File: src/rtl/uart_rx.sv
// uart_rx: 8N1 UART receiver (LSB first) with a show-ahead receive FIFO.
// rx is synchronized, sampled at mid-bit, and completed bytes are pushed
// into a circular FIFO read over a valid/ready port. Framing errors and
// overruns are reported as single-cycle pulses.
module uart_rx #(
  parameter int CLKS_PER_BIT = 868,
  parameter int FIFO_DEPTH   = 4
) (
  input  logic                          clk,
  input  logic                          rst,
  input  logic                          rx,
  output logic [7:0]                    rd_data,
  output logic                          rd_valid,
  input  logic                          rd_ready,
  output logic                          frame_err,
  output logic                          overrun,
  output logic [$clog2(FIFO_DEPTH):0]   fifo_count
);

  localparam int CW = $clog2(CLKS_PER_BIT);
  localparam int AW = $clog2(FIFO_DEPTH);
  localparam logic [CW-1:0] HALF = CW'(CLKS_PER_BIT/2 - 1);
  localparam logic [CW-1:0] LAST = CW'(CLKS_PER_BIT - 1);
  localparam logic [AW:0]   FULL = (AW+1)'(FIFO_DEPTH);

  typedef enum logic [2:0] {IDLE, START, DATA, STOP, WAIT_IDLE} state_t;

  state_t                         state;
  logic [CW-1:0]                  cnt;
  logic [2:0]                     idx;
  logic [7:0]                     shreg;
  logic [1:0]                     sync;
  logic                           rx_s;
  logic                           push, pop, full, wr_en;
  logic [AW-1:0]                  wptr, rptr;
  logic [AW:0]                    count_nxt;
  logic [FIFO_DEPTH-1:0][7:0]     mem;

  assign rx_s = sync[1];

  // Two-flop synchronizer; idles high so reset does not look like a start bit
  always_ff @(posedge clk or posedge rst) begin
    if (rst) sync <= 2'b11;
    else     sync <= {sync[0], rx};
  end

  // A byte is complete when the stop bit samples high; shreg is fully
  // loaded by then, so it feeds the FIFO write directly.
  assign push = (state == STOP) && (cnt == LAST) && rx_s;

  // Receive FSM: mid-bit sampling driven by a single bit-timing counter
  always_ff @(posedge clk or posedge rst) begin
    if (rst) begin
      state     <= IDLE;
      cnt       <= '0;
      idx       <= '0;
      shreg     <= '0;
      frame_err <= 1'b0;
    end else begin
      frame_err <= 1'b0;
      case (state)
        IDLE: begin
          if (!rx_s) begin
            state <= START;
            cnt   <= '0;
          end
        end
        START: begin
          if (cnt == HALF) begin
            cnt <= '0;
            idx <= '0;
            // a line that is high again at mid start bit was a glitch
            state <= rx_s ? IDLE : DATA;
          end else begin
            cnt <= cnt + CW'(1);
          end
        end
        DATA: begin
          if (cnt == LAST) begin
            shreg[idx] <= rx_s;
            cnt        <= '0;
            if (idx == 3'd7) state <= STOP;
            else             idx   <= idx + 3'd1;
          end else begin
            cnt <= cnt + CW'(1);
          end
        end
        STOP: begin
          if (cnt == LAST) begin
            cnt <= '0;
            if (rx_s) begin
              state <= IDLE;
            end else begin
              frame_err <= 1'b1;
              state     <= WAIT_IDLE;
            end
          end else begin
            cnt <= cnt + CW'(1);
          end
        end
        WAIT_IDLE: begin
          // a break keeps us here, so it reports only one framing error
          if (rx_s) state <= IDLE;
        end
        default: state <= IDLE;
      endcase
    end
  end

  // FIFO control: a pop in the same cycle frees room for a push when full
  assign pop   = rd_valid && rd_ready;
  assign full  = (fifo_count == FULL);
  assign wr_en = push && (!full || pop);

  // Next occupancy; simultaneous push and pop leave it unchanged
  always_comb begin
    count_nxt = fifo_count;
    if (wr_en && !pop)      count_nxt = fifo_count + (AW+1)'(1);
    else if (!wr_en && pop) count_nxt = fifo_count - (AW+1)'(1);
  end

  // Pointers, count and status flags; rd_valid is registered from count
  always_ff @(posedge clk or posedge rst) begin
    if (rst) begin
      wptr       <= '0;
      rptr       <= '0;
      fifo_count <= '0;
      rd_valid   <= 1'b0;
      overrun    <= 1'b0;
    end else begin
      if (wr_en) wptr <= wptr + AW'(1);
      if (pop)   rptr <= rptr + AW'(1);
      fifo_count <= count_nxt;
      rd_valid   <= (count_nxt != '0);
      overrun    <= push && full && !pop;
    end
  end

  // Storage needs no reset; contents are only observed while rd_valid
  always_ff @(posedge clk) begin
    if (wr_en) mem[wptr] <= shreg;
  end

  assign rd_data = mem[rptr];

endmodule

File: config.mk
export PLATFORM = asap7
export DESIGN_NAME = uart_rx
export DESIGN_NICKNAME = d
export VERILOG_FILES = /design/src/rtl/uart_rx.sv
export SDC_FILE = /design/constraint.sdc
export NUM_CORES = 1
export LEC_CHECK = 0
export ABC_AREA = 1
export BUFFER_PORTS_ARGS = -buffer_cell BUFx3_ASAP7_75t_R
export CAP_MARGIN = 5
export CORE_MARGIN = 1
export CORE_UTILIZATION = 60
export CORNER = TC
export CTS_CLUSTER_SIZE = 14
export DETAILED_ROUTE_END_ITERATION = 7
export PLACE_DENSITY = 0.76
export SKIP_CTS_REPAIR_TIMING = 1
export SLEW_MARGIN = 10
export SYNTH_ARGS = -nofsm -noshare
export SYNTH_HDL_FRONTEND = slang
export SYNTH_SLANG_ARGS = --single-unit
File: constraint.sdc
# times in ps, capacitances in fF
create_clock -name clk -period 800 [get_ports clk]
set_input_delay 80 -clock clk [delete_from_list [all_inputs] [get_ports clk]]
set_output_delay 80 -clock clk [all_outputs]
set_load 3 [all_outputs]
# --- Word level (Yosys, flattened, before mapping) ---
# Index checks and enable logic that the tools add are counted.
totals:
  out_inout_bits: 14
  latchBits: 0
  reg_bits: 68
  inputBits: 4
  n_memories: 0
  romBits: 0
  mem_bits_rw: 0
  elab_cells: 94
classes:
  eq_ne: 15
  order_cmp: 5
  n_div: 0
  n_reduce_logical: 23
  mux: 30
  bitwise: 0
  mul: 0
  addsub: 6
  shift: 0
ops:
  columns: ["operator", "count"]
  rows:
  - ["two-way mux 3 bit", 12]
  - ["bitwise mux 32 bit", 1]
  - ["two-way mux 10 bit", 3]
  - ["case mux 10 bit (3 select lines)", 1]
  - ["binary-select mux 8 bit (select 2 bit)", 1]
  - ["demux 8 bit (select 2 bit)", 1]
  - ["two-way mux 8 bit", 2]
  - ["case mux 3 bit (5 select lines)", 1]
  - ["!= test 2 bit (second input constant)", 6]
  - ["adder 10 x 1 -> 10 bit (second input constant)", 1]
  - ["equality test 10 bit (second input constant)", 1]
  - ["equality test 10 x 9 -> 1 bit (second input constant)", 1]
  - ["logical AND 1 bit", 10]
  - ["equality test 3 bit (second input constant)", 3]
  - ["bitwise mux 8 bit", 1]
  - ["adder 3 x 1 -> 3 bit (second input constant)", 2]
  - ["equality test 3 x 2 -> 1 bit (second input constant)", 2]
  - ["< comparator 2 x 3 -> 1 bit (second input constant)", 2]
  - ["case mux 3 bit (2 select lines)", 1]
  - ["AND reduction 6 bit", 1]
  - ["nonzero test 3 bit", 2]
  - ["adder 2 x 1 -> 2 bit (second input constant)", 2]
  - ["< comparator 3 x 4 -> 1 bit (second input constant)", 1]
  - ["two-way mux 1 bit", 4]
  - ["other kinds (14)", 17]

# --- Logic depth before layout (Yosys ltp) ---
# Gate-level depths: netlist (run 1).
depth:
  ltp_word: 9
  ltp_mapped: 11
  depth_no_buf: 10

# --- Worst setup path before layout (run 1) ---
# Ideal clock, no wire load.
synth_path:
  kind: "register to register"
  from: "register state[2]"
  to: "register mem[23] (netlist bit)"
  t_required_ps: 782.6
  arrival_time_ps: 289.2
  path_stages_with_launch: 12
  setup_time_ps: 17.4
  n_path_buf: 2
  setup_slack_ps: 493.4
  synth_period_minus_slack_ps: 306.6
  cell_sequence: "DFFASRHQNx1 -> INVx3 -> NOR2x2 -> NAND3x1 -> INVx2 -> NAND2x2 -> NOR2x2 -> AND3x1 -> BUFx6f -> BUFx6f -> NOR2x1 -> AO21x2"
synth_between:
  elab_chain_cells: 4
synth_lines:
  columns: ["item", "line", "text"]
  rows:
  - ["start, declared", "28", "state_t state;"]
  - ["start signal, assigned", "73", "state <= rx_s ? IDLE : DATA;"]
  - ["equality test 3 x 2 -> 1 bit", "49", "assign push = (state == STOP) && (cnt == LAST) && rx_s;"]
  - ["logical AND 1 bit (2 in series)", "49", null]
  - ["logical AND 1 bit", "113", "assign wr_en = push && (!full || pop);"]
  - ["end signal, assigned by index", "141", "if (wr_en) mem[wptr] <= shreg;"]
  - ["end, declared", "37", "logic [FIFO_DEPTH-1:0][7:0] mem;"]
# Every way passes these cells.
# A chain may end at the register's enable or synchronous reset.

# --- Final worst setup path (run 1) ---
layout_path:
  from: "register rptr[1]"
  to: "output port rd_data[0]"
layout_between:
  elab_chain_cells: 2
layout_lines:
  columns: ["item", "line", "text"]
  rows:
  - ["start, declared", "35", "logic [AW-1:0] wptr, rptr;"]
  - ["start signal, assigned", "132", "if (pop) rptr <= rptr + AW'(1);"]
  - ["binary-select mux 8 bit (select 2 bit)", "144", "assign rd_data = mem[rptr];"]
  - ["two-way mux 8 bit (implied by the code)", "144", null]
  - ["end, declared", "12", "output logic [7:0] rd_data,"]
# Every way passes these cells. The select of a mux whose other input is x is not followed.

==> results.rst, run 1 <==
.. list-table::
   :header-rows: 1

   * - Metric
     - Value
   * - Worst path arrival time
     - 363 ps
   * - Number of buffers created by CTS
     - 9
   * - Cell-internal power
     - 0.195 mW
   * - Routed via count divided by cell count
     - 6.13
   * - Synth area leader
     - DFFASRHQNx1
   * - Die height
     - 11.3 um
   * - Proportion of synthesized chip area in sequential cells
     - 44.3%
   * - Basic-gate share of the synthesized area counting and, or, nand and nor cells
     - 27.4%
   * - Worst R2R End
     - mem[15]
   * - Post-route setup TNS
     - 0 ps
   * - Top area cells in the synthesized netlist
     - DFFASRHQNx1 (26%), DFFHQNx1 (18%), AO21x1 (11%)
   * - Initial drt markers
     - 74
   * - CTS max path bufs
     - 2
   * - Num ports
     - 18
   * - Logic pwr share
     - 29.4%
   * - Required time reported for the critical path endpoint
     - 720 ps
   * - DRC violation count after routing
     - 0
   * - Worst hold path stage count
     - 1
   * - Antenna Cells
     - 0
   * - Least-Margin Pin Slew
     - 151 ps
   * - XOR/XNOR share of the synthesized area
     - 2.16%
   * - Final routed wirelength across all metal layers
     - 744 um
   * - Vias after detailed routing
     - 3159
   * - Most common flop cell mapped by yosys
     - DFFASRHQNx1
   * - Die Outline Area
     - 128 sq um
   * - Number of violations of the max-capacitance limit
     - 0
   * - Warnings from Yosys
     - 1
   * - Pins Over Slew Limit
     - 0
   * - First-pass GRT wire length
     - 1300 um
   * - Die extent in x
     - 11.3 um
   * - Highest net fanout along the worst path
     - 17
   * - Maximum VDD drop
     - 1.72 mV
   * - Commonest cells in the netlist
     - AO21x1 (67), NOR2x1 (52), INVx1 (48)
   * - Clock tree root buffer cell
     - BUFx2
   * - Post-synthesis adder-cell area fraction
     - 0%
   * - Post-synth cell types
     - 34
   * - Setup Crit Path Kind
     - register to primary output
   * - Cell area after technology mapping
     - 51.9 sq um
   * - Unrepaired setup endpoints after global routing
     - false
   * - Total of flip-flops plus latches after synthesis
     - 68
   * - Routability cong.
     - 0.526
   * - Maximum number of pins on one net before global-route repair
     - 37
   * - Pre-Repair DR Iteration Count
     - 4
   * - Hold Fails Final Rpt
     - 0
   * - Final total power
     - 0.289 mW
   * - HPWL Detailed
     - 552 um
   * - Number of instances in the synthesized netlist
     - 390
   * - Setup crit end kind
     - primary output
   * - Remaining antenna violation count after routing
     - 0
   * - Share of the clock period used by the worst path
     - 55.4%
   * - Growth of design area from synthesis to finish
     - 12.0%
   * - Switching share of power
     - 32.5%
   * - Type of origin of the critical path
     - register
   * - Clock-pin slew of the registers on the worst-case setup and hold paths
     - 38 ps
   * - Endpoints failing setup
     - 0
   * - Time the final worst path needs with I/O delays and setup
     - 443 ps
   * - Part of the total power dissipated in sequential elements
     - 34.3%
   * - Combinational family with the most area after synthesis
     - simple AND/OR/NAND/NOR gates
   * - Reg-to-reg slack, setup
     - 443 ps
   * - Power density over cell area
     - 4980 nW/um^2
   * - WHS Endpoint
     - sync[0]
   * - Final routed wire length divided by cell count
     - 1.44 um
   * - PortBufs
     - 17
   * - Skew-Pair Late Insertion Delay
     - 66 ps
   * - Slew Limit Headroom
     - 52.8%
   * - Cell row count
     - 34
   * - Static leakage
     - 47.4 nW
   * - Standard cell core area
     - 84.8 sq um
   * - Net total in the final layout
     - 446
   * - Total of fill cells in the finished design
     - 473
   * - Startpoint of the most critical hold path
     - rx
   * - Clock power frac
     - 36.4%
   * - Area share of the leading cell type in the synthesized netlist
     - 26.3%
   * - TritonCTS clock tree
     - done
   * - Async set or reset register ratio after synthesis
     - 52.9%
   * - H-tree Lvls
     - 3
   * - Switching power of the nets
     - 0.0940 mW
   * - Global-route usage over all layers
     - 7.80%
   * - Count leader, synth
     - AO21x1
   * - Number of clock sinks seen by CTS
     - 68
   * - Vias in the first global route
     - 3049
   * - Result of the run
     - completed
   * - Worst clock skew
     - 7.20 ps
   * - R2r worst-path depth
     - 7
   * - Starting utilization of the core area
     - 61.2%
   * - Share of cells above drive strength 1
     - 19.0%
   * - Min-Delay Path Class
     - primary input to register
   * - Mean instance size in the synthesized netlist
     - 0.133 sq um
   * - Fraction of the mapped netlist area in compound gates
     - 18.0%
   * - Total grt overflow
     - 0
   * - Upper clock frequency limit
     - 2260 MHz
   * - Startpoint of the worst register-to-register path
     - sync[1]
## routing by layer
metal / wire length (um) / track usage [%]
M2: 279 / 16.5
M3: 393 / 17.1
M4: 54 / 2.29
M5: 17 / 2.11
M6: 0 / 0
M7: 0 / 0
## cells in the final DEF (no fill, tap or decap), drive strengths merged, types with 12 or more instances in the layout
cell type / count
DFFASRHQN: 36
NAND2: 46
TIEHI: 36
NOR2: 57
INV: 57
OAI21: 12
AO21: 72
BUF: 32
DFFHQN: 32
AND3: 17
## logic make-up after synthesis
group	count (synthesis)
XOR/XNOR	7
AO/OA/AOI/OAI	98
other	1
buffers and inverters	67
AND/OR/NAND/NOR	149
flip-flops	68
## worst max-delay path: stages (launching register included)
cell	delay (ps)
DFFASRHQNx1	115
INVx1	82
AO21x1	41
AO21x1	24
NAND2x1	11
BUFx3	21
## power groups by stage
| stage | clock (mW) | combinational [mW] | sequential [mW] |
|---|---|---|---|
| 3_5_place_dp | 0 | 0.0856 | 0.103 |
| 2_1_floorplan | 0 | 0.0765 | 0.0963 |
| 4_1_cts | 0.106 | 0.0859 | 0.0992 |
| 3_3_place_gp | 0 | 0.0848 | 0.102 |
| 5_1_grt | 0.109 | 0.0889 | 0.0997 |
| 6_report | 0.105 | 0.0850 | 0.0991 |
## sequential cells by signal, indices dropped and copies added, names as in the netlist
| signal | flops |
|---|---|
| shreg | 8 |
| rd_valid | 1 |
| idx | 3 |
| state | 3 |
| overrun | 1 |
| fifo_count | 3 |
| rptr | 2 |
| wptr | 2 |
| frame_err | 1 |
| cnt | 10 |
| sync | 2 |
| mem | 32 |
## how the worst max path moves through the flow
| stage | start | endpoint | slack [ps] | cells after the start |
|---|---|---|---|---|
| 3_5_place_dp | rptr[1] | rd_data[3] | 431 | 5 |
| 3_3_place_gp | rptr[1] | rd_data[0] | 437 | 5 |
| 4_1_cts | rptr[1] | rd_data[3] | 355 | 5 |
| 5_1_grt | rptr[1] | rd_data[3] | 340 | 5 |
| 6_report | rptr[1] | rd_data[0] | 357 | 5 |
| 2_1_floorplan | state[2] | mem[23] | 493 | 11 |
## layout make-up
class	instances	area, sq um	area share [%]
Tap cell	68	1.98	3.41
Inverter	55	2.57	4.42
Sequential cell	68	23.0	39.5
Multi-Input combinational cell	254	24.7	42.5
Clock buffer	14	2.52	4.34
Tie cell	36	1.57	2.71
Clock inverter	2	0.233	0.402
Timing Repair Buffer	18	1.57	2.71
## per-stage QoR
step / utilization (%) / worst slack, ps / cells / instance area (sq um) / hold WS (ps)
after floorplan: - / 493 / 425 / 53.4 / 46.6
after global placement: 65.3 / 437 / 499 / 55.3 / 46.7
after detailed placement: 65.3 / 431 / 499 / 55.3 / 47.3
after CTS: 68.5 / 355 / 515 / 58.1 / 5.05
after global routing: 68.5 / 340 / 515 / 58.1 / 1.27
final: 68.5 / 357 / 515 / 58.1 / 6.45
No activity file was read; power rests on OpenSTA's default activity.
==> run 2: changes to the inputs <==
Clock period 800 ps to 440 ps, I/O delays scaled along.
==> run 2 against run 1 <==
  * Worst hold slack better by 3.2 ps
  * Critical path depth up 1
  * Sequential cell count unchanged
  * Die area unchanged
  * Sequential share of layout area up 0.73 points
==> results.rst, run 2 (same netlist as run 1, synthesis figures left out) <==
.. list-table::
   :header-rows: 1

   * - Metric
     - Value
   * - Unrepaired setup endpoints after global routing
     - false (unchanged)
   * - Net total in the final layout
     - 450 (was 446)
   * - DRC violation count after routing
     - 0 (unchanged)
   * - Cell row count
     - 34 (unchanged)
   * - Top register by number of flip-flops
     - mem (unchanged)
   * - Starting utilization of the core area
     - 61.2% (unchanged)
   * - Largest register FFs
     - 32 (unchanged)
   * - Antenna Cells
     - 0 (unchanged)
   * - Die height
     - 11.3 um (unchanged)
   * - PortBufs
     - 17 (unchanged)
   * - Routability cong.
     - 0.524 (was 0.526)
   * - Register area
     - 23.0 sq um (unchanged)
   * - Number of clock sinks seen by CTS
     - 68 (unchanged)
   * - Switching power of the nets
     - 0.168 mW (was 0.0940 mW)
   * - Most frequent cells in the layout
     - AO21x1 (67), NOR2x1 (52), INVx1 (48) (unchanged)
   * - Endpoints failing setup
     - 0 (unchanged)
   * - Worst path arrival time
     - 318 ps (was 363 ps)
   * - Maximum cell stage delay along the critical path
     - 61 ps (was 115 ps)
   * - Growth of design area from synthesis to finish
     - 9.98% (was 12.0%)
   * - Die extent in x
     - 11.3 um (unchanged)
   * - Upper clock frequency limit
     - 2760 MHz
   * - Clock power frac
     - 24.4% (was 36.4%)
   * - Num ports
     - 18 (unchanged)
   * - Area of the multi-input gates
     - 24.7 sq um (unchanged)
   * - Number of buffers created by CTS
     - 9 (unchanged)
   * - Remaining antenna violation count after routing
     - 0 (unchanged)
   * - Standard cell core area
     - 84.8 sq um (unchanged)
   * - Time the final worst path needs with I/O delays and setup
     - 362 ps
   * - Setup Crit Path Kind
     - register to primary output (unchanged)
   * - Result of the run
     - completed (unchanged)
   * - Total of fill cells in the finished design
     - 432 (was 473)
   * - HPWL Detailed
     - 565 um (was 552 um)
   * - Die Outline Area
     - 128 sq um (unchanged)
   * - Highest net fanout along the worst path
     - 17 (unchanged)
   * - Part of the total power dissipated in sequential elements
     - 38.9% (was 34.3%)
   * - Total grt overflow
     - 0 (unchanged)
   * - Power density over cell area
     - 7840 nW/um^2 (was 4980 nW/um^2)
   * - Number of standard cells in the layout, taps in and fillers out
     - 519 (was 515)
   * - Pre-Repair DR Iteration Count
     - 4 (unchanged)
   * - First-pass GRT wire length
     - 1300 um (about the same)
   * - Number of violations of the max-capacitance limit
     - 0 (unchanged)
   * - TritonCTS clock tree
     - done (unchanged)
   * - Static leakage
     - 45.3 nW (was 47.4 nW)
   * - Skew-Pair Late Insertion Delay
     - 64 ps (was 66 ps)
   * - Share of cells above drive strength 1
     - 19.7% (was 19.0%)
   * - Global-route usage over all layers
     - 7.91% (was 7.80%)
   * - Cell with the biggest individual delay on the critical path
     - DFFASRHQNx1 (unchanged)
   * - Worst-path cell chain
     - BUFx3 > INVx1 > AO21x1 > AO21x1 > NAND2x1 > BUFx3 (was INVx1 > AO21x1 > AO21x1 > NAND2x1 > BUFx3)
   * - Post-route setup TNS
     - 0 ps (unchanged)
   * - Logic pwr share
     - 36.7% (was 29.4%)
   * - Final core utilization
     - 67.3% (was 68.5%)
   * - Final routed wirelength across all metal layers
     - 748 um (was 744 um)
   * - Setup crit end kind
     - primary output (unchanged)
   * - Clock-pin slew of the registers on the worst-case setup and hold paths
     - 38 ps (about the same)
   * - Slew Limit Headroom
     - 48.6% (was 52.8%)
   * - Switching share of power
     - 37.6% (was 32.5%)
   * - Vias in the first global route
     - 2974 (was 3049)
   * - Worst clock skew
     - 6.61 ps (was 7.20 ps)
   * - Most common cell after layout, fill and taps aside
     - AO21x1 (unchanged)
   * - Share of the clock period used by the worst path
     - 82.3%
   * - Type of origin of the critical path
     - register (unchanged)
   * - Clock tree root buffer cell
     - BUFx2 (unchanged)
   * - Inst Count DP
     - 500 (was 499)
   * - Cell-internal power
     - 0.279 mW (was 0.195 mW)
   * - Required time reported for the critical path endpoint
     - 396 ps (was 720 ps)
   * - Routed via count divided by cell count
     - 6.02 (was 6.13)
   * - Final routed wire length divided by cell count
     - 1.44 um (about the same)
   * - Maximum VDD drop
     - 3.50 mV (was 1.72 mV)
   * - Least-Margin Pin Slew
     - 165 ps (was 151 ps)
   * - Maximum number of pins on one net before global-route repair
     - 20 (was 37)
   * - Hold Fails Final Rpt
     - 0 (unchanged)
   * - H-tree Lvls
     - 3 (unchanged)
   * - Initial drt markers
     - 46 (was 74)
   * - CTS max path bufs
     - 2 (unchanged)
   * - Top flop regs
     - mem (32), cnt (10), shreg (8) (unchanged)
   * - Vias after detailed routing
     - 3126 (was 3159)
   * - Min-Delay Path Class
     - primary input to asynchronous set/reset pin (was primary input to register)
   * - Pins Over Slew Limit
     - 0 (unchanged)
## run 2: changes by cell type in the layout (fill, tap and decap cells not counted), sizes merged
cell and change:
BUF +1, INV +3
## run 2: final timing paths
kind / startpoint / to / slack, ps / cells past startpoint
worst max-delay path: rptr[1] / rd_data[3] / 78 / 6
worst min register to register: sync[0] / sync[1] / 42 / 1
max in group asynchronous: rst / shreg[4] / 328 / 3
worst min-delay path: rst / cnt[4] / 10 / 2
min in group clk: rd_ready / rptr[1] / 14 / 3
worst max register to register: fifo_count[0] / mem[10] / 85 / 8
## run 2: power by group through the flow
stage | Sequential (mW) | Clock (mW) | Combinational (mW)
6_report | 0.174 | 0.109 | 0.164
5_1_grt | 0.175 | 0.117 | 0.173
4_1_cts | 0.174 | 0.111 | 0.165
3_5_place_dp | 0.181 | 0 | 0.165
3_3_place_gp | 0.180 | 0 | 0.164
2_1_floorplan | 0.175 | 0 | 0.139
## run 2: final cells by class
type | instances | area share, %
inverters | 55 | 4.50
tie cells | 36 | 2.76
repair buffers | 22 | 3.30
clock inverters | 5 | 0.741
well taps | 68 | 3.48
multi-input cells | 254 | 43.2
clock buffers | 11 | 1.71
flip-flops and latches | 68 | 40.3
## run 2: through the flow
step | instance area (sq um) | hold WS [ps] | setup slack (ps) | total power, mW
floorplan | 53.4 | 33.6 | 133 | 0.314
global placement | 55.4 | 48.1 | 97.3 | 0.344
detailed placement | 55.4 | 48.1 | 89.4 | 0.346
CTS | 56.8 | -29.8 | 75.0 | 0.451
global route | 57.1 | 7.43 | 61.3 | 0.464
finish | 57.1 | 9.61 | 77.9 | 0.448
## run 2: critical path, delay by kind of cell (launching register included)
family,cells,cell delay [ps]
simple gates,1,12
compound gates,2,64
buf+inv,3,112
flops,1,61
## run 2: per-layer routing
metal / GRT usage [%] / routed length (um) / vias to the layer above / part of all wire (%)
M3: 16.3 / 388 / 85 / 52
M4: 2.74 / 38 / 18 / 5.1
M7: 0 / 0 / - / 0
M6: 0 / 0 / 0 / 0
M2: 17.7 / 309 / 1706 / 41
M1: - / - / 1317 / -
M5: 1.88 / 11 / 0 / 1.5
==> run 3: changes to the inputs <==
Settings changed: CORE_UTILIZATION 60 to 55, PLACE_DENSITY 0.76 to 0.73.
Clock period 440 ps to 320 ps, I/O delays scaled along.
==> run 3 against run 2 <==
  * Worst setup slack worse by 66 ps
  * Total power up 43%
  * Combinational power up 46%
  * Critical path depth up 3
  * Utilization down 2.8 points
  * Sequential cell count unchanged
  * Sequential power up 33%
  * Register-to-register slack worse by 73 ps
  * Cell area up 3.2%
  * Clock-buffer cell count down 1
  * Clock power up 56%
  * Clock skew down 0.20 ps
  * Critical path type is now register to register
  * Largest power group is now combinational cells
==> results.rst, run 3 (same netlist as run 1, synthesis figures left out) <==
.. list-table::
   :header-rows: 1

   * - Metric
     - Value
   * - Static leakage
     - 49.1 nW (was 45.3 nW)
   * - Post-route setup TNS
     - 0 ps (unchanged)
   * - Vias after detailed routing
     - 3208 (was 3126)
   * - Growth of design area from synthesis to finish
     - 13.5% (was 9.98%)
   * - DRC violation count after routing
     - 0 (unchanged)
   * - Final routed wirelength across all metal layers
     - 757 um (was 748 um)
   * - Top register by number of flip-flops
     - mem (unchanged)
   * - Worst path arrival time
     - 360 ps (was 318 ps)
   * - Power density over cell area
     - 10900 nW/um^2 (was 7840 nW/um^2)
   * - Final core utilization
     - 64.5% (was 67.3%)
   * - Cell row count
     - 35 (was 34)
   * - Routability cong.
     - 0.523 (was 0.524)
   * - Clock tree root buffer cell
     - BUFx2 (unchanged)
   * - Worst clock skew
     - 6.42 ps (was 6.61 ps)
   * - Die Outline Area
     - 137 sq um (was 128 sq um)
   * - Most common cell after layout, fill and taps aside
     - AO21x1 (unchanged)
   * - Largest register FFs
     - 32 (unchanged)
   * - Post-Route Hold Slack
     - 7.88 ps (was 9.61 ps)
   * - Hold Fails Final Rpt
     - 0 (unchanged)
   * - Top Usage Layer GRT
     - M2 (unchanged)
   * - Maximum VDD drop
     - 4.36 mV (was 3.50 mV)
   * - Num ports
     - 18 (unchanged)
   * - GR Layer Usage M3
     - 15.3% (was 16.3%)
   * - Setup crit end kind
     - register (was primary output)
   * - Number of standard cells in the layout, taps in and fillers out
     - 537 (was 519)
   * - Total grt overflow
     - 0 (unchanged)
   * - Startpoint of the worst register-to-register path
     - state[1] (was fifo_count[0])
   * - Most frequent cells in the layout
     - AO21x1 (67), NOR2x1 (52), INVx1 (47) (was AO21x1 (67), NOR2x1 (52), INVx1 (48))
   * - Share of the clock period used by the worst path
     - 96.3%
   * - Slew Limit Headroom
     - 55.7% (was 48.6%)
   * - First-pass GRT wire length
     - 1310 um (was 1300 um)
   * - Setup slack after placement
     - 18.4 ps (was 89.4 ps)
   * - Logic pwr share
     - 37.4% (was 36.7%)
   * - Top flop regs
     - mem (32), cnt (10), shreg (8) (unchanged)
   * - Number of violations of the max-capacitance limit
     - 0 (unchanged)
   * - Placed standard-cell area
     - 56.8 sq um (was 55.4 sq um)
   * - Skew-Pair Late Insertion Delay
     - 65 ps (was 64 ps)
   * - Final total power
     - 0.642 mW (was 0.448 mW)
   * - Vias in the first global route
     - 3073 (was 2974)
   * - Remaining antenna violation count after routing
     - 0 (unchanged)
   * - Setup Crit Path Kind
     - register to register (was register to primary output)
   * - Maximum number of pins on one net before global-route repair
     - 22 (was 20)
   * - Antenna Cells
     - 0 (unchanged)
   * - Min-Delay Path Class
     - primary input to asynchronous set/reset pin (unchanged)
   * - Cell-internal power
     - 0.404 mW (was 0.279 mW)
   * - Number of buffers created by CTS
     - 9 (unchanged)
   * - Global-route usage over all layers
     - 7.19% (was 7.91%)
   * - Worst R2R End
     - mem[10] (unchanged)
   * - Inst Count DP
     - 515 (was 500)
   * - Required time reported for the critical path endpoint
     - 372 ps (was 396 ps)
   * - HPWL Detailed
     - 573 um (was 565 um)
   * - Number of clock sinks seen by CTS
     - 68 (unchanged)
   * - Die height
     - 11.7 um (was 11.3 um)
   * - PortBufs
     - 17 (unchanged)
   * - R2r worst-path depth
     - 9 (was 8)
   * - Upper clock frequency limit
     - 3240 MHz
   * - Pins Over Slew Limit
     - 0 (unchanged)
   * - Die extent in x
     - 11.7 um (was 11.3 um)
   * - GRT M4 Usage
     - 1.70% (was 2.74%)
   * - Highest net fanout along the worst path
     - 17 (unchanged)
   * - CTS max path bufs
     - 2 (unchanged)
   * - Starting utilization of the core area
     - 56.8% (was 61.2%)
   * - Share of cells above drive strength 1
     - 22.7% (was 19.7%)
   * - Switching power of the nets
     - 0.238 mW (was 0.168 mW)
   * - Time the final worst path needs with I/O delays and setup
     - 308 ps
   * - Clock-pin slew of the registers on the worst-case setup and hold paths
     - 37 ps (was 38 ps)
   * - Routed via count divided by cell count
     - 5.97 (was 6.02)
   * - H-tree Lvls
     - 3 (unchanged)
   * - Final routed wire length divided by cell count
     - 1.41 um (was 1.44 um)
   * - Type of origin of the critical path
     - register (unchanged)
   * - M2 GRT Util
     - 15.7% (was 17.7%)
   * - Clock power frac
     - 26.5% (was 24.4%)
   * - Least-Margin Pin Slew
     - 142 ps (was 165 ps)
   * - Initial drt markers
     - 62 (was 46)
   * - TritonCTS clock tree
     - done (unchanged)
   * - Result of the run
     - completed (unchanged)
   * - Reg-to-reg slack, setup
     - 12 ps (was 85 ps)
   * - Switching share of power
     - 37.1% (was 37.6%)
   * - Endpoints failing setup
     - 0 (unchanged)
   * - Part of the total power dissipated in sequential elements
     - 36.1% (was 38.9%)
   * - Standard cell core area
     - 91.3 sq um (was 84.8 sq um)
   * - Net total in the final layout
     - 466 (was 450)
   * - Unrepaired setup endpoints after global routing
     - false (unchanged)
   * - Final worst-path setup slack
     - 11.8 ps (was 77.9 ps)
   * - Finished layout cell area
     - 58.9 sq um (was 57.1 sq um)
   * - Pre-Repair DR Iteration Count
     - 2 (was 4)
[run 3: worst max-delay path by stage]
| stage | from | endpoint | slack (ps) | cells after the start |
|---|---|---|---|---|
| 2_1_floorplan | state[2] | mem[23] | 13 | 11 |
| 3_3_place_gp | fifo_count[1] | mem[7] | 21 | 7 |
| 3_5_place_dp | state[1] | mem[14] | 18 | 9 |
| 4_1_cts | rptr[1] | rd_data[6] | 2 | 5 |
| 5_1_grt | state[1] | mem[10] | 0.1 | 9 |
| 6_report | state[1] | mem[10] | 12 | 9 |
[run 3: routing by layer]
layer / vias up / wire length, um
M7: - / 0
M6: 0 / 0
M5: 0 / 16
M4: 19 / 43
M3: 83 / 393
M2: 1757 / 304
M1: 1349 / -
[run 3: power groups by stage]
stage,Sequential [mW],Combinational [mW],Clock (mW)
4_1_cts,0.231,0.242,0.172
5_1_grt,0.233,0.253,0.179
3_5_place_dp,0.240,0.242,0
2_1_floorplan,0.241,0.191,0
6_report,0.232,0.240,0.170
3_3_place_gp,0.240,0.240,0
[run 3: worst max-delay path, cell delays in order (launching register included)]
cell and delay, ps:
DFFASRHQNx1 89, NOR2x2 28, NAND3x1 27, INVx2 20
NAND2x2 24, NOR2x2 24, AND3x1 23, BUFx6f 25
NOR2x1 13, AO21x1 17
[run 3: final cells by class]
type,count,area [sq um]
clock buffers,10,1.09
flip-flops and latches,68,23.0
repair buffers,38,3.43
well taps,70,2.04
fillers,517,32.4
multi-input cells,254,24.7
tie cells,36,1.57
inverters,55,2.58
clock inverters,6,0.539
